This design was run with modified .lib files in place of the original ASAP7 PDK's. Gate delays, capacitances and power were changed (see the excerpt below), so these are not the results of the original ASAP7. The PDK's .lef, .gds and wire RC files are unchanged.

[config.mk]
export PLATFORM = asap7
export DESIGN_NAME = bcd_convertor_pipe
export DESIGN_NICKNAME = d
export VERILOG_FILES = /design/src/rtl/bcd_convertor_pipe.sv
export SDC_FILE = /design/constraint.sdc
export NUM_CORES = 1
export LEC_CHECK = 0
export BUFFER_PORTS_ARGS = -buffer_cell BUFx2_ASAP7_75t_R
export CAP_MARGIN = 20
export CORE_UTILIZATION = 30
export CORNER = WC
export CTS_BUF_LIST = BUFx4_ASAP7_75t_R
export CTS_CLUSTER_SIZE = 14
export DETAILED_ROUTE_END_ITERATION = 6
export GPL_ROUTABILITY_DRIVEN = 0
export PLACE_DENSITY = 0.6
export SYNTH_ARGS = -nofsm -noshare
export SYNTH_HDL_FRONTEND = slang
export SYNTH_SLANG_ARGS = --single-unit
export WC_NLDM_LIB_FILES = /design/modified/asap7sc7p5t_AO_RVT_SS_nldm_211120.lib /design/modified/asap7sc7p5t_INVBUF_RVT_SS_nldm_220122.lib /design/modified/asap7sc7p5t_OA_RVT_SS_nldm_211120.lib /design/modified/asap7sc7p5t_SIMPLE_RVT_SS_nldm_211120.lib /design/modified/asap7sc7p5t_SEQ_RVT_SS_nldm_220123.lib
[constraint.sdc]
# times in ps, capacitances in fF
create_clock -name i_clk -period 410 [get_ports i_clk]
set_input_delay 41 -clock i_clk [delete_from_list [all_inputs] [get_ports i_clk]]
set_output_delay 41 -clock i_clk [all_outputs]
set_load 0.5 [all_outputs]
[src/rtl/bcd_convertor_pipe.sv]
// Parametrised binary-to-BCD converter (double dabble) with valid/ready handshakes on both sides.
// Optional leading-zero blanking is built only when BCD_BLANK_EN is defined.
module bcd_convertor_pipe #(
    parameter int unsigned DATA_WIDTH = 8,
    parameter int unsigned DIGITS     = 3
) (
    input  logic                    i_clk,
    input  logic                    i_rst_n,
    input  logic [DATA_WIDTH-1:0]   i_data,
    input  logic                    i_valid,
    output logic                    o_ready,
    output logic [4*DIGITS-1:0]     o_bcd,
    output logic                    o_overflow,
    output logic [DIGITS-1:0]       o_blank,
    output logic                    o_valid,
    input  logic                    i_ready
);

    localparam int unsigned BW = 4 * DIGITS;
    localparam int unsigned SW = BW + DATA_WIDTH;
    localparam int unsigned CW = $clog2(DATA_WIDTH + 1);

    typedef enum logic [1:0] {
        S_IDLE  = 2'd0,
        S_SHIFT = 2'd1,
        S_DONE  = 2'd2
    } state_t;

    state_t          r_state;
    state_t          w_state_nxt;
    logic [SW-1:0]   r_scratch;
    logic [SW-1:0]   w_scratch_nxt;
    logic [SW-1:0]   w_corr;
    logic [CW-1:0]   r_cnt;
    logic [CW-1:0]   w_cnt_nxt;
    logic            r_ovf;
    logic            w_ovf_nxt;
    logic            w_last;
    logic            r_valid;
    logic            r_ready;
    logic [BW-1:0]   r_bcd;
    logic            r_bcd_ovf;
    logic [DIGITS-1:0] r_blank;
    logic [DIGITS-1:0] w_blank;

    assign w_last = (r_state == S_SHIFT) && (r_cnt == CW'(1));

    // Add-3 correction applied to every BCD digit in parallel
    always_comb begin
        w_corr = r_scratch;
        for (int j = 0; j < int'(DIGITS); j++) begin
            if (r_scratch[DATA_WIDTH + 4*j +: 4] >= 4'd5) begin
                w_corr[DATA_WIDTH + 4*j +: 4] = r_scratch[DATA_WIDTH + 4*j +: 4] + 4'd3;
            end
        end
    end

    always_ff @(posedge i_clk or negedge i_rst_n) begin
        if (!i_rst_n) begin
            r_state <= S_IDLE;
        end else begin
            r_state <= w_state_nxt;
        end
    end

    always_comb begin
        w_state_nxt = r_state;
        case (r_state)
            S_IDLE:  if (i_valid)           w_state_nxt = S_SHIFT;
            S_SHIFT: if (r_cnt == CW'(1))   w_state_nxt = S_DONE;
            S_DONE:  if (i_ready)           w_state_nxt = S_IDLE;
            default:                        w_state_nxt = S_IDLE;
        endcase
    end

    // Datapath next values; the bit leaving the top digit marks overflow
    always_comb begin
        w_scratch_nxt = r_scratch;
        w_cnt_nxt     = r_cnt;
        w_ovf_nxt     = r_ovf;
        case (r_state)
            S_IDLE: begin
                if (i_valid) begin
                    w_scratch_nxt = {{BW{1'b0}}, i_data};
                    w_cnt_nxt     = CW'(DATA_WIDTH);
                    w_ovf_nxt     = 1'b0;
                end
            end
            S_SHIFT: begin
                w_scratch_nxt = {w_corr[SW-2:0], 1'b0};
                w_cnt_nxt     = r_cnt - CW'(1);
                w_ovf_nxt     = r_ovf | w_corr[SW-1];
            end
            default: ;
        endcase
    end

`ifdef BCD_BLANK_EN
    logic w_all_zero;

    // Digit j blanks when it and every higher digit are zero; ones digit never blanks
    always_comb begin
        w_blank    = '0;
        w_all_zero = ~w_ovf_nxt;
        for (int j = int'(DIGITS) - 1; j >= 1; j--) begin
            w_all_zero = w_all_zero & (w_scratch_nxt[DATA_WIDTH + 4*j +: 4] == 4'd0);
            w_blank[j] = w_all_zero;
        end
    end
`else
    assign w_blank = '0;
`endif

    always_ff @(posedge i_clk or negedge i_rst_n) begin
        if (!i_rst_n) begin
            r_scratch <= '0;
            r_cnt     <= '0;
            r_ovf     <= 1'b0;
            r_valid   <= 1'b0;
            r_ready   <= 1'b1;
            r_bcd     <= '0;
            r_bcd_ovf <= 1'b0;
            r_blank   <= '0;
        end else begin
            r_scratch <= w_scratch_nxt;
            r_cnt     <= w_cnt_nxt;
            r_ovf     <= w_ovf_nxt;
            r_valid   <= (w_state_nxt == S_DONE);
            r_ready   <= (w_state_nxt == S_IDLE);
            if (w_last) begin
                r_bcd     <= w_scratch_nxt[SW-1:DATA_WIDTH];
                r_bcd_ovf <= w_ovf_nxt;
                r_blank   <= w_blank;
            end
        end
    end

    assign o_ready    = r_ready;
    assign o_valid    = r_valid;
    assign o_bcd      = r_bcd;
    assign o_overflow = r_bcd_ovf;
    assign o_blank    = r_blank;

endmodule

[asap7_excerpts/config.mk]
# Excerpt of asap7/config.mk
# A value set with ?= is a default, which the design's own settings replace.
export DONT_USE_CELLS          = *x1p*_ASAP7* *xp*_ASAP7*
export DONT_USE_CELLS          += SDF* ICG*
export PLACE_DENSITY ?= 0.60
export MIN_ROUTING_LAYER       ?= M2
export MIN_CLK_ROUTING_LAYER   ?= M4
export MAX_ROUTING_LAYER       ?= M7
[asap7_excerpts/tech.lef]
# Excerpt of asap7/lef/asap7_tech_1x_201209.lef
LAYER M1
  TYPE ROUTING ;
  DIRECTION VERTICAL ;
  PITCH 0.036 ;
  WIDTH 0.018 ;
END M1
LAYER M2
  TYPE ROUTING ;
  DIRECTION HORIZONTAL ;
  WIDTH 0.018 ;
  PITCH 0.045 0.036 ;
END M2
LAYER M3
  TYPE ROUTING ;
  DIRECTION VERTICAL ;
  PITCH 0.036 ;
  WIDTH 0.018 ;
END M3
LAYER M4
  TYPE ROUTING ;
  DIRECTION HORIZONTAL ;
  PITCH 0.048 ;
  WIDTH 0.024 ;
END M4
LAYER M5
  TYPE ROUTING ;
  DIRECTION VERTICAL ;
  PITCH 0.048 ;
  WIDTH 0.024 ;
END M5
LAYER M6
  TYPE ROUTING ;
  DIRECTION HORIZONTAL ;
  PITCH 0.064 ;
  WIDTH 0.032 ;
END M6
LAYER M7
  TYPE ROUTING ;
  DIRECTION VERTICAL ;
  PITCH 0.064 ;
  WIDTH 0.032 ;
  TYPE ROUTING ;
  DIRECTION VERTICAL ;
END M7
# Excerpt of asap7/lef/asap7sc7p5t_28_R_1x_220121a.lef
SITE asap7sc7p5t
  CLASS CORE ;
  SIZE 0.054 BY 0.270 ;
END asap7sc7p5t
[asap7_excerpts/setRC.tcl]
# Excerpt of asap7/setRC.tcl
# Resistance in kohm and capacitance in fF, per um of wire. Final timing uses extracted values instead.
set_layer_rc -layer M2 -resistance 4.62311E-02 -capacitance 1.84542E-01
set_layer_rc -layer M3 -resistance 3.63251E-02 -capacitance 1.53955E-01
set_layer_rc -layer M4 -resistance 2.03083E-02 -capacitance 1.89434E-01
set_layer_rc -layer M5 -resistance 1.93005E-02 -capacitance 1.71593E-01
set_layer_rc -layer M6 -resistance 1.18619E-02 -capacitance 1.76146E-01
set_layer_rc -layer M7 -resistance 1.25311E-02 -capacitance 1.47030E-01
set_wire_rc -signal -resistance 3.23151E-02 -capacitance 1.73323E-01
set_wire_rc -clock -resistance 5.13971E-02 -capacitance 1.44549E-01
[asap7_excerpts/modified/cells.lib]
/* modified .lib: these are not the original PDK's values */
/* Excerpt of the modified library that the flow read. Cells: for some kinds of gate, the type with
   the most instances after synthesis of the first run. Some cells of the worst setup path after
   synthesis of the first run are included. Delay tables are given for some arcs of that path, cut
   to the rows and columns near its slews and loads. Of an arc's conditions, only those that set its
   delay on the path are kept. Further tables are examples, with their first few index points only.
   Units and nominal conditions, the same in each file, are given once. Other cells, attributes and
   tables are omitted. */
/* /design/modified/asap7sc7p5t_AO_RVT_SS_nldm_211120.lib (modified) */
library (asap7sc7p5t_AO_RVT_SS_nldm_211120) {
  delay_model : table_lookup;
  capacitive_load_unit (1,ff);
  leakage_power_unit : "1pW";
  time_unit : "1ps";
  voltage_unit : "1V";
  nom_voltage : 0.63;
  lu_table_template (delay_template_7x7_x1) {
    variable_1 : input_net_transition;
    variable_2 : total_output_net_capacitance;
  }
  power_lut_template (power_template_7x7_x1) {
    variable_1 : input_transition_time;
    variable_2 : total_output_net_capacitance;
  }
  cell (AO21x1_ASAP7_75t_R) {
    area : 0.08748;
    leakage_power () {
      value : 2122.11;
    }
    pin (Y) {
      direction : output;
      function : "(A1 * A2) + (B)";
      timing () {
        related_pin : "B";
        timing_sense : positive_unate;
        timing_type : combinational;
        when : "(!A1 * A2)";
        cell_rise (delay_template_7x7_x1) {
          index_1 ("5, 10, 20");
          index_2 ("0.72, 1.44");
          values ( \
            "18.475, 23.1295", \
            "20.1927, 24.8246", \
            "23.5034, 28.1312" \
          );
        }
      }
      internal_power () {
        related_pin : "B";
        when : "(!A1 * !A2)";
        rise_power (power_template_7x7_x1) {
          index_1 ("5, 10");
          index_2 ("0.72, 1.44");
          values ( \
            "0.0924755, 0.0955091", \
            "0.0897968, 0.0929478" \
          );
        }
      }
    }
    pin (A1) {
      direction : input;
      capacitance : 0.509361;
    }
    pin (A2) {
      direction : input;
      capacitance : 0.522969;
    }
    pin (B) {
      direction : input;
      capacitance : 0.52385;
    }
  }
}
/* /design/modified/asap7sc7p5t_INVBUF_RVT_SS_nldm_220122.lib (modified) */
library (asap7sc7p5t_INVBUF_RVT_SS_nldm_211120) {
  lu_table_template (delay_template_7x7_x1) {
    variable_1 : input_net_transition;
    variable_2 : total_output_net_capacitance;
  }
  cell (BUFx2_ASAP7_75t_R) {
    area : 0.0729;
    leakage_power () {
      value : 3583.21;
    }
    pin (Y) {
      direction : output;
      function : "A";
      timing () {
        related_pin : "A";
        timing_sense : positive_unate;
        timing_type : combinational;
        cell_rise (delay_template_7x7_x1) {
          index_1 ("40, 80");
          index_2 ("5.76, 11.52, 23.04");
          values ( \
            "62.0093, 84.3367, 128.749", \
            "74.5702, 97.055, 141.322" \
          );
        }
      }
    }
    pin (A) {
      direction : input;
      capacitance : 0.55715;
    }
  }
  cell (INVx1_ASAP7_75t_R) {
    area : 0.04374;
    leakage_power () {
      value : 1562.82;
    }
    pin (Y) {
      direction : output;
      function : "!A";
      timing () {
        related_pin : "A";
        timing_sense : negative_unate;
        timing_type : combinational;
        cell_rise (delay_template_7x7_x1) {
          index_1 ("5, 10");
          index_2 ("0.72, 1.44, 2.88");
          values ( \
            "7.84946, 11.5524, 18.8642", \
            "9.24735, 12.9758, 20.296" \
          );
        }
      }
    }
    pin (A) {
      direction : input;
      capacitance : 0.503526;
    }
  }
}
/* /design/modified/asap7sc7p5t_OA_RVT_SS_nldm_211120.lib (modified) */
library (asap7sc7p5t_OA_RVT_SS_nldm_211120) {
  lu_table_template (delay_template_7x7_x1) {
    variable_1 : input_net_transition;
    variable_2 : total_output_net_capacitance;
  }
  power_lut_template (power_template_7x7_x1) {
    variable_1 : input_transition_time;
    variable_2 : total_output_net_capacitance;
  }
  cell (OA21x2_ASAP7_75t_R) {
    area : 0.10206;
    leakage_power () {
      value : 3668.65;
    }
    pin (Y) {
      direction : output;
      function : "(A1 * B) + (A2 * B)";
      timing () {
        related_pin : "B";
        timing_sense : positive_unate;
        timing_type : combinational;
        when : "(A1 * !A2)";
        cell_rise (delay_template_7x7_x1) {
          index_1 ("10, 20, 40");
          index_2 ("1.44, 2.88, 5.76");
          values ( \
            "32.7354, 38.5181, 48.6489", \
            "35.238, 41.0318, 51.1656", \
            "40.1875, 45.9779, 56.11" \
          );
        }
      }
      internal_power () {
        related_pin : "B";
        when : "(!A1 * A2)";
        rise_power (power_template_7x7_x1) {
          index_1 ("5, 10");
          index_2 ("1.44, 2.88");
          values ( \
            "0.130771, 0.136516", \
            "0.128942, 0.134484" \
          );
        }
      }
    }
    pin (A1) {
      direction : input;
      capacitance : 0.630996;
    }
    pin (A2) {
      direction : input;
      capacitance : 0.667797;
    }
    pin (B) {
      direction : input;
      capacitance : 0.653878;
    }
  }
}
/* /design/modified/asap7sc7p5t_SIMPLE_RVT_SS_nldm_211120.lib (modified) */
library (asap7sc7p5t_SIMPLE_RVT_SS_nldm_211120) {
  lu_table_template (delay_template_7x7_x1) {
    variable_1 : input_net_transition;
    variable_2 : total_output_net_capacitance;
  }
  cell (AND3x1_ASAP7_75t_R) {
    area : 0.08748;
    leakage_power () {
      value : 3090.99;
    }
    pin (Y) {
      direction : output;
      function : "(A * B * C)";
      timing () {
        related_pin : "A";
        timing_sense : positive_unate;
        timing_type : combinational;
        cell_rise (delay_template_7x7_x1) {
          index_1 ("40, 80");
          index_2 ("1.44, 2.88, 5.76, 11.52");
          values ( \
            "33.1865, 40.2435, 53.3348, 78.8946", \
            "39.5132, 46.7724, 59.9411, 85.5338" \
          );
        }
      }
    }
    pin (A) {
      direction : input;
      capacitance : 0.598048;
    }
    pin (B) {
      direction : input;
      capacitance : 0.557135;
    }
    pin (C) {
      direction : input;
      capacitance : 0.556274;
    }
  }
  cell (NAND2x1_ASAP7_75t_R) {
    area : 0.08748;
    leakage_power () {
      value : 1948.01;
    }
    pin (Y) {
      direction : output;
      function : "(!A) + (!B)";
      timing () {
        related_pin : "A";
        timing_sense : negative_unate;
        timing_type : combinational;
        cell_rise (delay_template_7x7_x1) {
          index_1 ("5, 10, 20");
          index_2 ("0.72, 1.44, 2.88");
          values ( \
            "15.851, 20.8772, 30.7176", \
            "17.5921, 22.6614, 32.5428", \
            "21.3383, 26.3768, 36.2585" \
          );
        }
      }
    }
    pin (A) {
      direction : input;
      capacitance : 0.82316;
    }
    pin (B) {
      direction : input;
      capacitance : 0.822755;
    }
  }
  cell (NOR2x1_ASAP7_75t_R) {
    area : 0.08748;
    leakage_power () {
      value : 2258.73;
    }
    pin (Y) {
      direction : output;
      function : "(!A * !B)";
      timing () {
        related_pin : "A";
        timing_sense : negative_unate;
        timing_type : combinational;
        cell_rise (delay_template_7x7_x1) {
          index_1 ("5, 10");
          index_2 ("0.72, 1.44, 2.88");
          values ( \
            "10.7374, 14.318, 21.401", \
            "11.9941, 15.6013, 22.7134" \
          );
        }
      }
    }
    pin (A) {
      direction : input;
      capacitance : 1.24107;
    }
    pin (B) {
      direction : input;
      capacitance : 1.26146;
    }
  }
  cell (OR2x2_ASAP7_75t_R) {
    area : 0.08748;
    pin (Y) {
      direction : output;
      function : "(A) + (B)";
      timing () {
        related_pin : "B";
        timing_sense : positive_unate;
        timing_type : combinational;
        cell_rise (delay_template_7x7_x1) {
          index_1 ("20, 40, 80");
          index_2 ("1.44, 2.88, 5.76");
          values ( \
            "36.7642, 43.1172, 54.6937", \
            "45.029, 51.3585, 62.9005", \
            "57.5597, 64.1594, 75.8113" \
          );
        }
      }
    }
    pin (A) {
      direction : input;
      capacitance : 0.41154;
    }
    pin (B) {
      direction : input;
      capacitance : 0.423534;
    }
  }
  cell (OR3x1_ASAP7_75t_R) {
    area : 0.08748;
    leakage_power () {
      value : 1550.24;
    }
    pin (Y) {
      direction : output;
      function : "(A) + (B) + (C)";
    }
    pin (A) {
      direction : input;
      capacitance : 0.477786;
    }
    pin (B) {
      direction : input;
      capacitance : 0.444486;
    }
    pin (C) {
      direction : input;
      capacitance : 0.444939;
    }
  }
  cell (TIEHIx1_ASAP7_75t_R) {
    area : 0.04374;
    leakage_power () {
      value : 2.44889;
    }
    pin (H) {
      direction : output;
      function : "1";
    }
  }
  cell (XNOR2x2_ASAP7_75t_R) {
    area : 0.16038;
    leakage_power () {
      value : 6855.12;
    }
    pin (Y) {
      direction : output;
      function : "(A * B) + (!A * !B)";
      timing () {
        related_pin : "A";
        timing_sense : positive_unate;
        timing_type : combinational;
        when : "B";
        cell_rise (delay_template_7x7_x1) {
          index_1 ("5, 10");
          index_2 ("1.44, 2.88, 5.76");
          values ( \
            "23.5249, 27.8664, 35.3678", \
            "24.5012, 28.8443, 36.3464" \
          );
        }
      }
    }
    pin (A) {
      direction : input;
      capacitance : 0.811972;
    }
    pin (B) {
      direction : input;
      capacitance : 0.772912;
    }
  }
}
/* /design/modified/asap7sc7p5t_SEQ_RVT_SS_nldm_220123.lib (modified) */
library (asap7sc7p5t_SEQ_RVT_SS_nldm_220123) {
  lu_table_template (delay_template_7x7) {
    variable_1 : input_net_transition;
    variable_2 : total_output_net_capacitance;
  }
  power_lut_template (passive_power_template_7x1) {
    variable_1 : input_transition_time;
  }
  cell (DFFASRHQNx1_ASAP7_75t_R) {
    area : 0.37908;
    leakage_power () {
      value : 7087.77;
    }
    pin (QN) {
      direction : output;
      function : "IQN";
      timing () {
        related_pin : "CLK";
        timing_sense : non_unate;
        timing_type : rising_edge;
        cell_rise (delay_template_7x7) {
          index_1 ("5, 10");
          index_2 ("1.44, 2.88");
          values ( \
            "76.8585, 89.2624", \
            "78.5667, 90.967" \
          );
        }
      }
    }
    pin (CLK) {
      direction : input;
      capacitance : 0.47738;
      internal_power () {
        when : "(!D * !RESETN * !SETN * !QN)";
        rise_power (passive_power_template_7x1) {
          index_1 ("5, 10, 20");
          values ( \
            "0.309911, 0.307616, 0.303981" \
          );
        }
      }
    }
    pin (D) {
      direction : input;
      capacitance : 0.580592;
    }
    pin (RESETN) {
      direction : input;
      capacitance : 0.774428;
    }
    pin (SETN) {
      direction : input;
      capacitance : 1.12905;
    }
    ff (IQN,IQNN) {
      clear : "!SETN";
      clocked_on : "CLK";
      next_state : "!D";
      preset : "!RESETN";
    }
  }
}
Results with the modified .lib:
# Word-level counts from Yosys, hierarchy flattened
# Cells that the tools add are included.
[op_classes]
n_addsub = 4
mul = 0
div = 0
n_lt_le_gt_ge = 3
eq_ne = 5
n_shift = 0
n_mux = 13
n_bitwise = 1
reduce_logical = 5
[ops]
columns = ["cell", "n"]
rows = [
  ["one-hot mux 20 bit (2 select lines)", 1],
  ["2-to-1 mux 20 bit", 1],
  ["2-to-1 mux 4 bit", 4],
  ["adder 4 x 2 -> 4 bit, second input constant", 3],
  ["greater-or-equal comparator 4 x 3 -> 1 bit, second input constant", 3],
  ["one-hot mux 4 bit (2 select lines)", 1],
  ["2-to-1 mux 2 bit", 3],
  ["one-hot mux 2 bit (3 select lines)", 1],
  ["equality test 2 bit, second input constant", 2],
  ["equality test 4 x 1 -> 1 bit, second input constant", 1],
  ["zero test 2 bit", 2],
  ["subtractor 4 x 1 -> 4 bit, second input constant", 1],
  ["equality test 2 x 1 -> 1 bit, second input constant", 1],
  ["!= test 2 bit, second input constant", 1],
  ["one-hot mux 1 bit (2 select lines)", 1],
  ["AND reduction 2 bit", 1],
  ["nonzero test 2 bit", 1],
  ["logical AND 1 bit", 1],
  ["2-to-1 mux 1 bit", 1],
  ["bitwise OR 1 bit", 1],
]
[totals]
register_bits = 42
latch_bits = 0
mem_bits_rw = 0
mem_bits_ro = 0
in_bits = 12
out_inout_bits = 18
word_cells = 40
mem_count = 0

# Depth between registers and ports, before layout
# Gate-level depths: netlist of the first run.
[depth]
depth_word = 4
ltp_mapped = 6
depth_no_buf = 4

# Worst setup path after synthesis of the first run
# Ideal clock, no wire load.
[synth_path]
path_type = "reg-to-reg"
from = "register r_state[0]"
to = "register r_cnt[3]"
setup_time_ps = 31.5
t_arrival_ps = 290.0
required_time_ps = 378.5
setup_slack_ps = 88.6
path_stages_with_launch = 6
n_path_buf = 1
period_less_slack_ps = 321.4
path_cell_list = "DFFASRHQNx1 BUFx2 AND3x1 OR2x2 AO21x1 OA21x2"
[synth_between]
elab_chain_len = 3
word_cells_on_any_way = 6
classes_between = "eq/ne: 2; mux: 1; reduce/logical: 3"
[synth_rtl]
columns = ["element", "line_no", "rtl"]
rows = [
  ["start, declared", "29", "state_t r_state;"],
  ["start signal, assigned", "62", "r_state <= w_state_nxt;"],
  ["equality test 2 x 1 -> 1 bit or zero test 2 bit (tied branches)", "81", "case (r_state)"],
  ["nonzero test 2 bit (no source line) or != test 2 bit (tied branches)", "-", ""],
  ["AND reduction 2 bit (no source line)", "-", ""],
  ["end signal, assigned", "126", "r_cnt <= w_cnt_nxt;"],
  ["end, declared", "34", "logic [CW-1:0] r_cnt;"],
]
# Parallel ways exist; a longest one is shown, timed or not.
# A chain may end at the register's enable or synchronous reset.

# Worst setup path in the final report of the first run
[layout_path]
from = "register r_state[0]"
to = "register r_bcd[6], in the netlist o_bcd[6]"
[layout_between]
elab_chain_len = 2
word_cells_on_any_way = 4
classes_between = "eq/ne: 1; mux: 1; reduce/logical: 2"
[layout_rtl]
columns = ["element", "line_no", "rtl"]
rows = [
  ["equality test 2 x 1 -> 1 bit or zero test 2 bit (tied branches)", "46, 81", ""],
  ["one-hot mux 20 bit (2 select lines) or logical AND 1 bit (tied branches)", "81, 46", ""],
  ["end signal, assigned", "131", "r_bcd <= w_scratch_nxt[SW-1:DATA_WIDTH];"],
  ["end, declared", "41", "logic [BW-1:0] r_bcd;"],
]
# Parallel ways exist; a longest one is shown, timed or not.

# Cells and area after synthesis of the first run, for the excerpt's cell types
[synth_cells_by_type]
columns = ["cell", "n", "area_um2"]
rows = [
  ["DFFASRHQNx1", 41, 15.542],
  ["INVx1", 38, 1.662],
  ["AO21x1", 27, 2.362],
  ["OA21x2", 23, 2.347],
  ["AND3x1", 14, 1.225],
  ["BUFx2", 10, 0.729],
  ["NOR2x1", 8, 0.700],
  ["NAND2x1", 7, 0.612],
  ["OR3x1", 5, 0.437],
  ["XNOR2x2", 3, 0.481],
  ["OR2x2", 2, 0.175],
  ["TIEHIx1", 1, 0.044],
  ["other types (14)", 45, 5.409],
  ["all cells", 224, 31.726],
]

# Cell delays on the worst setup path before layout of the first run
# Ideal clock, no wire load.
[synth_path_start]
path_type = "reg-to-reg"
launch_clk_at_ps = 0.0
[synth_arcs]
columns = ["cell", "arc", "edge_in_out", "in_slew_ps", "fanout", "load_cap_fF", "cell_delay_ps", "out_arrival_ps"]
rows = [
  ["DFFASRHQNx1", "CLK to QN", "rise to rise", 0.0, 3, 2.03, 80.2, 80.2],
  ["BUFx2", "A to Y", "rise to rise", 46.1, 10, 6.57, 67.0, 147.3],
  ["AND3x1", "A to Y", "rise to rise", 62.7, 5, 3.87, 48.5, 195.8],
  ["OR2x2", "B to Y", "rise to rise", 43.9, 1, 0.52, 42.2, 238.0],
  ["AO21x1", "B to Y", "rise to rise", 14.1, 1, 0.65, 21.1, 259.1],
  ["OA21x2", "B to Y", "rise to rise", 16.3, 1, 0.58, 30.9, 290.0],
]
[synth_capture]
t_arrival_ps = 290.0
required_time_ps = 378.5
setup_slack_ps = 88.6

Results with the modified .lib:
==> results.json, run 1 <==
{
  "cp.required_ps": 486,
  "reg2reg_to": "o_bcd[6]$_DFFE_PN0P_",
  "die_h_um": 12.3,
  "ys_seq_elements": 41,
  "clk_pin_slew_ps": 45,
  "timing.rr.start": "r_state[0]$_DFF_PN0_",
  "worstMarginPinSlew_ps": 217,
  "placement.cell_area_um2": 36.5,
  "wl_per_cell_um": 1.59,
  "nets": 306,
  "total_power_mw": 0.557,
  "grt_max_degree": 35,
  "grt_usage_pct": 4.78,
  "worstPathArrival_ps": 447,
  "drv_cap": 0,
  "via_per_inst": 6.07,
  "cts_buffers": 5,
  "fill_cells": 517,
  "critical_path.max_stage_delay_ps": 91,
  "drive_gt1_share_pct": 28.8,
  "fmax_ghz": 2.70,
  "ys_types": 26,
  "path_cells": "BUFx2 -> AO21x1 -> AO32x1 -> OA21x2",
  "r2r_slack_ps": 40,
  "rsz0062_at_grt": "no",
  "synth.cell_area_um2": 31.7,
  "drt_pre_antenna_iters": 2,
  "crit_slowest_cell": "DFFASRHQNx1",
  "ys_seq_area_share_pct": 49.0,
  "setup_viol_count_final": 0,
  "hold_viol_final": 0,
  "die_w_um": 12.3,
  "critPathKind": "reg -> reg",
  "area.growth.synth_to_final_pct": 18.5,
  "hold_class": "in -> async",
  "floorplan.initialDensity_pct": 31.1,
  "cts_tree": "built",
  "h-tree-depth": 2,
  "setup_ws_ps": 39.6,
  "synth_top_area_cell": "DFFASRHQNx1",
  "drtAntennaViolNets": 0,
  "drc_errors": 0,
  "period_share_pct": 90.3,
  "dieArea_um2": 151,
  "root_buffer": "BUFx4",
  "synthCells": 224,
  "clock_latency_ps": 100,
  "diodes": 0,
  "yosysWarningCount": 1,
  "num_rows": 37,
  "synth_top_area_share_pct": 49.0,
  "ir_drop_uv": 3350,
  "stdcell_area_um2": 37.6,
  "drv_slew": 0,
  "r2r_cells": 4,
  "io-pin-count": 30,
  "route.vias.total": 2240,
  "grt_pass1_wl_um": 933,
  "cp-end-kind": "register",
  "avgSynthCellArea_um2": 0.142,
  "routed_wl_um": 585,
  "maxSlewHeadroom_pct": 32.1,
  "grt_remaining_overflow": 0,
  "clock_skew_ps": 6.25,
  "coreArea_um2": 102,
  "fin_util_pct": 36.9,
  "drt_first_iter_violations": 37,
  "p_per_area_nw_per_um2": 14800,
  "p_leak_nw": 549,
  "worst_setup_path_start_kind": "register",
  "path_max_fanout": 11,
  "fin_tns_setup_ps": 0,
  "period_needed_ps": 370,
  "clock_sinks": 41,
  "ctsResizeCount": 0,
  "port_buffers": 26,
  "status": "completed",
  "synthTopCellsByArea": "DFFASRHQNx1, AO21x1, OA21x2",
  "place_ws_ps": 44.6,
  "grt_pass1_vias": 2028,
  "cts_buffer_depth": 2,
  "hpwl_um": 421
}
[cell families (layout without fill, tap and decap cells)]
| logic type | after synthesis | in the layout | synth area share (%) |
|---|---|---|---|
| flip-flops | 41 | 41 | 49.0 |
| buffers and inverters | 58 | 87 | 11.0 |
| AO/OA/AOI/OAI | 79 | 79 | 26.8 |
| other | 2 | 44 | 0.276 |
| AND/OR/NAND/NOR | 41 | 41 | 11.4 |
| XOR/XNOR | 3 | 3 | 1.52 |
[what timing repair did]
action,in CTS,in global routing
setup buffers,0,0
endpoints found under the hold margin,10,1
hold buffers,5,1
[layout by cell type (no fill, tap or decap), types with 5 or more instances in the layout]
| cell | count |
|---|---|
| OAI22x1 | 5 |
| AO221x1 | 6 |
| BUFx2 | 37 |
| NOR2x1 | 8 |
| DFFASRHQNx1 | 41 |
| TIEHIx1 | 41 |
| OA21x2 | 23 |
| INVx1 | 38 |
| OA211x2 | 5 |
| AO21x1 | 27 |
| BUFx4 | 5 |
| AND3x1 | 14 |
| NAND2x1 | 7 |
| OR3x1 | 5 |
[worst max-delay path by stage]
stage | from | to | slack [ps] | depth (start not counted)
CTS | r_state[0]$_DFF_PN0_ | o_bcd[2]$_DFFE_PN0P_ | 39 | 4
detailed placement | r_state[0]$_DFF_PN0_ | o_bcd[1]$_DFFE_PN0P_ | 45 | 4
global placement | r_state[0]$_DFF_PN0_ | o_bcd[6]$_DFFE_PN0P_ | 49 | 4
global route | r_state[0]$_DFF_PN0_ | o_bcd[2]$_DFFE_PN0P_ | 24 | 4
finish | r_state[0]$_DFF_PN0_ | o_bcd[6]$_DFFE_PN0P_ | 40 | 4
floorplan | r_state[0]$_DFF_PN0_ | r_cnt[3]$_DFFE_PN0P_ | 89 | 5
[Yosys cell counts]
cell         instances
AND3x1              14
AOI211x1             1
BUFx2               10
INVx1               38
OA21x2              23
OR3x1                5
AND4x1               2
AND2x2               3
OR2x2                2
NOR2x1               8
OAI21x1              2
DFFASRHQNx1         41
OAI22x1              5
TIELOx1              1
AOI21x1              4
TIEHIx1              1
XNOR2x2              3
AO32x1               4
BUFx3                3
AO22x1               2
AO221x1              6
NAND2x1              7
BUFx6f               5
AO21x1              27
OA211x2              5
INVx2                2
[sequential cells by signal, indices dropped and copies added (netlist names)]
signal      flops
r_scratch      20
o_bcd          12
r_state         2
r_ovf           1
r_cnt           4
o_ready         1
o_overflow      1
[critical path, delay by kind of cell (launching register included)]
kind	cells	cell delay, ps
buf+inv	1	72
flops	1	91
compound gates	3	181
[layer usage]
metal | track usage (%) | share of wire, % | up-vias | wire (um)
M3 | 9.17 | 48 | 99 | 279
M5 | 1.29 | 3.1 | 0 | 18
M7 | 0 | 0 | - | 0
M4 | 1.60 | 7.7 | 24 | 45
M1 | - | - | 842 | -
M2 | 11.4 | 41 | 1275 | 242
M6 | 0 | 0 | 0 | 0
[where the power goes]
group	switching (mW)	total, mW	internal (mW)	leakage (nW)
Clock	0.0318	0.0553	0.0235	21.1
Combinational	0.109	0.248	0.138	361
Sequential	0.0362	0.254	0.218	167
[stage by stage]
step | hold slack [ps] | cells
finish | 1.83 | 369
global route | 2.65 | 369
CTS | 1.77 | 368
detailed placement | 58.8 | 355
global placement | 59.6 | 355
floorplan | 1.58 | 266
[cell type report]
cell class	count	area [um^2]	area share, %
Tap cell	74	2.16	5.74
Multi-Input combinational cell	123	12.6	33.5
Inverter	40	1.78	4.73
Timing Repair Buffer	39	2.90	7.72
Clock inverter	3	0.190	0.504
Tie cell	44	1.92	5.12
Clock buffer	5	0.510	1.36
Sequential cell	41	15.5	41.3
No activity file was read; power rests on OpenSTA's default activity.
==> inputs of run 2 (changes only) <==
- CORE_MARGIN: unset -> 2
Results with the modified .lib:
==> run 2 against run 1 <==
The run now ends with negative hold slack unresolved. Global-route usage fell by 0.99 points. Fmax decreased by 2.0%. Register-to-register slack lost 8 ps. Sequential share of layout area is 0.080 points lower. Cell count is the same. Flip-flop and latch count unchanged. Power is 0.61% higher. Clock power fell by 4.7%. Hold slack lost 2.4 ps. Critical path depth rose by 1.
==> results.json, run 2 (synthesis results as in run 1) <==
{
  "status": "complete, but fails checks",
  "failed_checks": "negative hold slack",
  "crit_start": "r_state[1]$_DFF_PN0_",
  "wl_per_cell_um": 1.73,
  "timing.rr.start": "r_state[1]$_DFF_PN0_",
  "grt_pass1_vias": 2015,
  "drv_cap": 0,
  "cts_buffer_depth": 2,
  "grt_remaining_overflow": 0,
  "maxSlewHeadroom_pct": 46.8,
  "final_cell_mix": "DFFASRHQNx1, TIEHIx1, INVx1",
  "clock_latency_ps": 100,
  "h-tree-depth": 2,
  "fill_cells": 517,
  "drv_slew": 0,
  "rsz0062_at_grt": "no",
  "regArea_um2": 15.5,
  "largest_register_ffs": 20,
  "period_needed_ps": 378,
  "largest-register": "r_scratch",
  "critPathKind": "reg -> reg",
  "route.vias.total": 2226,
  "die_h_um": 14.3,
  "drtAntennaViolNets": 0,
  "cts_buffers": 5,
  "crit_slowest_cell": "DFFASRHQNx1",
  "hold_viol_final": 6,
  "multi_input_area_um2": 12.6,
  "fin_tns_setup_ps": 0,
  "period_share_pct": 92.2,
  "drt_first_iter_violations": 58,
  "num_rows": 37,
  "worstPathArrival_ps": 458,
  "io-pin-count": 30,
  "area.growth.synth_to_final_pct": 18.8,
  "fmax_ghz": 2.64,
  "grt_max_degree": 24,
  "worstMarginPinSlew_ps": 170,
  "routed_wl_um": 639,
  "setup_viol_count_final": 0,
  "cp-end-kind": "register",
  "clk_pin_slew_ps": 46,
  "whs_ps": -0.602,
  "floorplan.initialDensity_pct": 31.1,
  "grt_pass1_wl_mm": 1.03,
  "crit_path_frequent_cell": "BUFx2",
  "path_max_fanout": 12,
  "critical_path.max_stage_delay_ps": 110,
  "hpwl_um": 465,
  "die_w_um": 14.3,
  "path_cells": "BUFx2 -> AND2x2 -> NAND2x1 -> BUFx2 -> OA21x2",
  "post-place-cells": 357,
  "cts_tree": "built",
  "coreArea_um2": 102,
  "port_buffers": 26,
  "worst_setup_path_start_kind": "register",
  "ir_drop_uv": 2990,
  "root_buffer": "BUFx4",
  "via_per_inst": 6.03,
  "clock_skew_ps": 6.89,
  "nets": 307,
  "stdcell_count": 369,
  "clock_sinks": 41,
  "drt_pre_antenna_iters": 3,
  "dieArea_um2": 204,
  "diodes": 0,
  "hold_class": "in -> async",
  "drive_gt1_share_pct": 28.5,
  "cp.required_ps": 490,
  "drc_errors": 0,
  "grt_usage_pct": 3.79,
  "p_leak_nw": 555,
  "p_per_area_nw_per_um2": 14900
}
-- run 2: cell count changes in the layout (fill, tap and decap cells not counted), sizes merged --
cell | previous run | this run
INV | 43 | 42
BUF | 44 | 45
-- run 2: through the flow --
| step | hold slack (ps) | instance area [um^2] | setup slack [ps] | power [mW] | util (%) |
|---|---|---|---|---|---|
| after floorplan | 1.58 | 33.6 | 88.6 | 0.487 | - |
| after global placement | 78.0 | 36.7 | 50.2 | 0.510 | 36.0 |
| after detailed placement | 76.0 | 36.7 | 46.6 | 0.512 | 36.0 |
| after CTS | 3.80 | 37.5 | 8.90 | 0.562 | 36.8 |
| after global routing | 3.42 | 37.7 | 13.2 | 0.583 | 37.0 |
| final | -0.602 | 37.7 | 31.9 | 0.560 | 37.0 |
-- run 2: repair_timing --
action	in CTS	in global routing
setup buffers	0	2
endpoints found under the hold margin	20	0
endpoints found under the setup margin	0	1
hold buffers	3	0
gates resized for setup	0	0
-- run 2: path summary, 6_finish.rpt --
kind                                             to  slack (ps)  cells after the start
hold reg to reg                o_bcd[4]$_DFFE_PN0P_          76                      1
setup / recovery               o_bcd[3]$_DFFE_PN0P_          32                      5
min in group i_clk         r_scratch[0]$_DFFE_PN0P_           3                      3
max in group asynchronous   r_scratch[18]$_DFF_PN0_         263                      3
hold / removal             r_scratch[6]$_DFFE_PN0P_        -0.6                      2
setup reg to reg               o_bcd[3]$_DFFE_PN0P_          32                      5
-- run 2: area by class of cell --
type | instances | share of cell area, %
Tie cell | 44 | 5.11
Multi-Input combinational cell | 123 | 33.4
Sequential cell | 41 | 41.3
Clock inverter | 2 | 0.271
Inverter | 40 | 4.72
Clock buffer | 5 | 1.35
Tap cell | 74 | 5.73
Timing Repair Buffer | 40 | 8.13
-- run 2: routing by layer --
metal	up-vias	routed length [um]	GRT usage, %
M6	0	0	0
M4	23	42	1.50
M5	0	16	0.949
M2	1255	268	9.02
M3	105	312	7.05
M1	843	-	-
M7	-	0	0
-- run 2: report_power, final --
part	switching (mW)	internal, mW	total, mW
Clock	0.0308	0.0219	0.0527
Sequential	0.0367	0.218	0.255
Combinational	0.111	0.141	0.253
-- run 2: critical path: cells and delay by family (launching register included) --
kind	cells	cell delay, ps
simple gates	2	71
flops	1	110
buf+inv	2	129
compound gates	1	46
==> inputs of run 3 (changes only) <==
- CELL_PAD_IN_SITES_DETAIL_PLACEMENT: unset -> 1
- CELL_PAD_IN_SITES_GLOBAL_PLACEMENT: unset -> 2
- PLACE_DENSITY: 0.6 -> 0.76
Results with the modified .lib:
==> run 3 against run 2 <==
The flow now finishes without violations. Worst setup slack improved by 2.6 ps. Sequential share of layout area increased by 0.13 points. Global-route usage increased by 0.17 points. Routed wire length increased by 4.2%. Cell count decreased by 0.27%. Hold slack improved by 8.0 ps. Non-clock buffer count decreased by 2. Sequential power about the same. Critical endpoint is now o_valid. Largest power group unchanged. Highest routed layer unchanged.
==> results.json, run 3 (synthesis results as in run 1) <==
{
  "fin_util_pct": 36.8,
  "maxSlewHeadroom_pct": 32.6,
  "io-pin-count": 30,
  "fmax_ghz": 2.66,
  "r2r_cells": 5,
  "timing.rr.start": "r_state[0]$_DFF_PN0_",
  "hpwl_um": 488,
  "stdcell_area_um2": 37.6,
  "post-place-cells": 356,
  "wl_m2_um": 287,
  "floorplan.initialDensity_pct": 31.1,
  "path_max_fanout": 10,
  "m3_length_um": 334,
  "p_leak_nw": 550,
  "hold_viol_final": 0,
  "drt_pre_antenna_iters": 2,
  "clock_latency_ps": 100,
  "wl_per_cell_um": 1.81,
  "ir_drop_uv": 3460,
  "drc_errors": 0,
  "crit_start": "r_state[1]$_DFF_PN0_",
  "reg2reg_to": "o_bcd[5]$_DFFE_PN0P_",
  "root_buffer": "BUFx4",
  "crit_end": "o_valid",
  "largest-register": "r_scratch",
  "clock_sinks": 41,
  "num_rows": 37,
  "cp-end-kind": "output port",
  "die_h_um": 14.3,
  "period_share_pct": 91.6,
  "nets": 305,
  "stdcell_count": 368,
  "setup_viol_count_final": 0,
  "cts_buffer_depth": 2,
  "rsz0062_at_grt": "no",
  "cts_buffers": 5,
  "largest_register_ffs": 20,
  "critPathKind": "reg -> out",
  "route.vias.total": 2207,
  "period_needed_ps": 376,
  "worst_setup_path_start_kind": "register",
  "r2r_slack_ps": 35,
  "final_cell_mix": "DFFASRHQNx1, TIEHIx1, INVx1",
  "h-tree-depth": 2,
  "grt_usage_pct": 3.96,
  "fin_tns_setup_ps": 0,
  "clk_pin_slew_ps": 45,
  "drive_gt1_share_pct": 28.2,
  "drv_slew": 0,
  "die_w_um": 14.3,
  "worstPathArrival_ps": 335,
  "grt_pass1_vias": 2134,
  "routed_wl_um": 666,
  "status": "completed",
  "drv_cap": 0,
  "route.m4.wl_um": 31,
  "via_per_inst": 6.00,
  "clock_skew_ps": 6.47,
  "area.growth.synth_to_final_pct": 18.4,
  "cp.required_ps": 369,
  "drt_first_iter_violations": 51,
  "worstMarginPinSlew_ps": 216,
  "ctsResizeCount": 0,
  "placement.cell_area_um2": 36.6,
  "fill_cells": 650,
  "dieArea_um2": 204,
  "port_buffers": 26,
  "grt_max_degree": 28,
  "p_per_area_nw_per_um2": 14900,
  "hold_class": "in -> async",
  "diodes": 0,
  "drtAntennaViolNets": 0,
  "coreArea_um2": 102,
  "grt_pass1_wl_mm": 1.07,
  "cts_tree": "built",
  "grt_remaining_overflow": 0
}
run 3: repair_timing:
item,4_1_cts,5_1_grt
hold buffers,3,1
setup buffers,0,0
hold endpoints to repair,22,1
run 3: metrics by stage:
| stage | hold slack, ps | setup slack (ps) | power, mW |
|---|---|---|---|
| after detailed placement | 77.4 | 40.7 | 0.512 |
| final | 7.38 | 34.5 | 0.560 |
| after floorplan | 1.58 | 88.6 | 0.487 |
| after CTS | 0.156 | 32.7 | 0.565 |
| after global routing | 7.43 | 17.0 | 0.583 |
| after global placement | 77.2 | 49.9 | 0.510 |
run 3: worst min-delay path by stage:
stage                    start                        to  slack [ps]
5_1_grt              i_data[7]  r_scratch[7]$_DFFE_PN0P_           7
3_5_place_dp   r_ovf$_DFF_PN0_           r_ovf$_DFF_PN0_          77
3_3_place_gp   r_ovf$_DFF_PN0_           r_ovf$_DFF_PN0_          77
6_report               i_rst_n      r_cnt[3]$_DFFE_PN0P_           7
2_1_floorplan          i_rst_n         o_ready$_DFF_PN1_           2
4_1_cts              i_data[0]  r_scratch[0]$_DFFE_PN0P_         0.2
run 3: per-layer routing:
metal / GRT usage [%] / up-vias / share of wire, %
M1: - / 840 / -
M2: 9.00 / 1278 / 43
M3: 8.05 / 69 / 50
M4: 1.29 / 20 / 4.7
M5: 0.833 / 0 / 2.0
M6: 0 / 0 / 0
M7: 0 / - / 0
run 3: worst max-delay path, stage by stage, from the launching register on:
cell         delay [ps]
DFFASRHQNx1         107
INVx1                22
BUFx2                56
BUFx2                48
run 3: final cells by class:
class                   instances  area (um^2)  area share (%)
flip-flops and latches         41         15.5            41.4
multi-input cells             123         12.6            33.5
repair buffers                 38         2.86            7.61
well taps                      74         2.16            5.75
tie cells                      44         1.92            5.12
inverters                      40         1.78            4.74
clock buffers                   5        0.510            1.36
clock inverters                 3        0.190           0.505
run 3: power by group:
| part | internal [mW] | leakage [nW] | total, mW | switching (mW) |
|---|---|---|---|---|
| Combinational | 0.139 | 361 | 0.249 | 0.110 |
| Clock | 0.0235 | 21.1 | 0.0556 | 0.0321 |
| Sequential | 0.218 | 167 | 0.255 | 0.0371 |
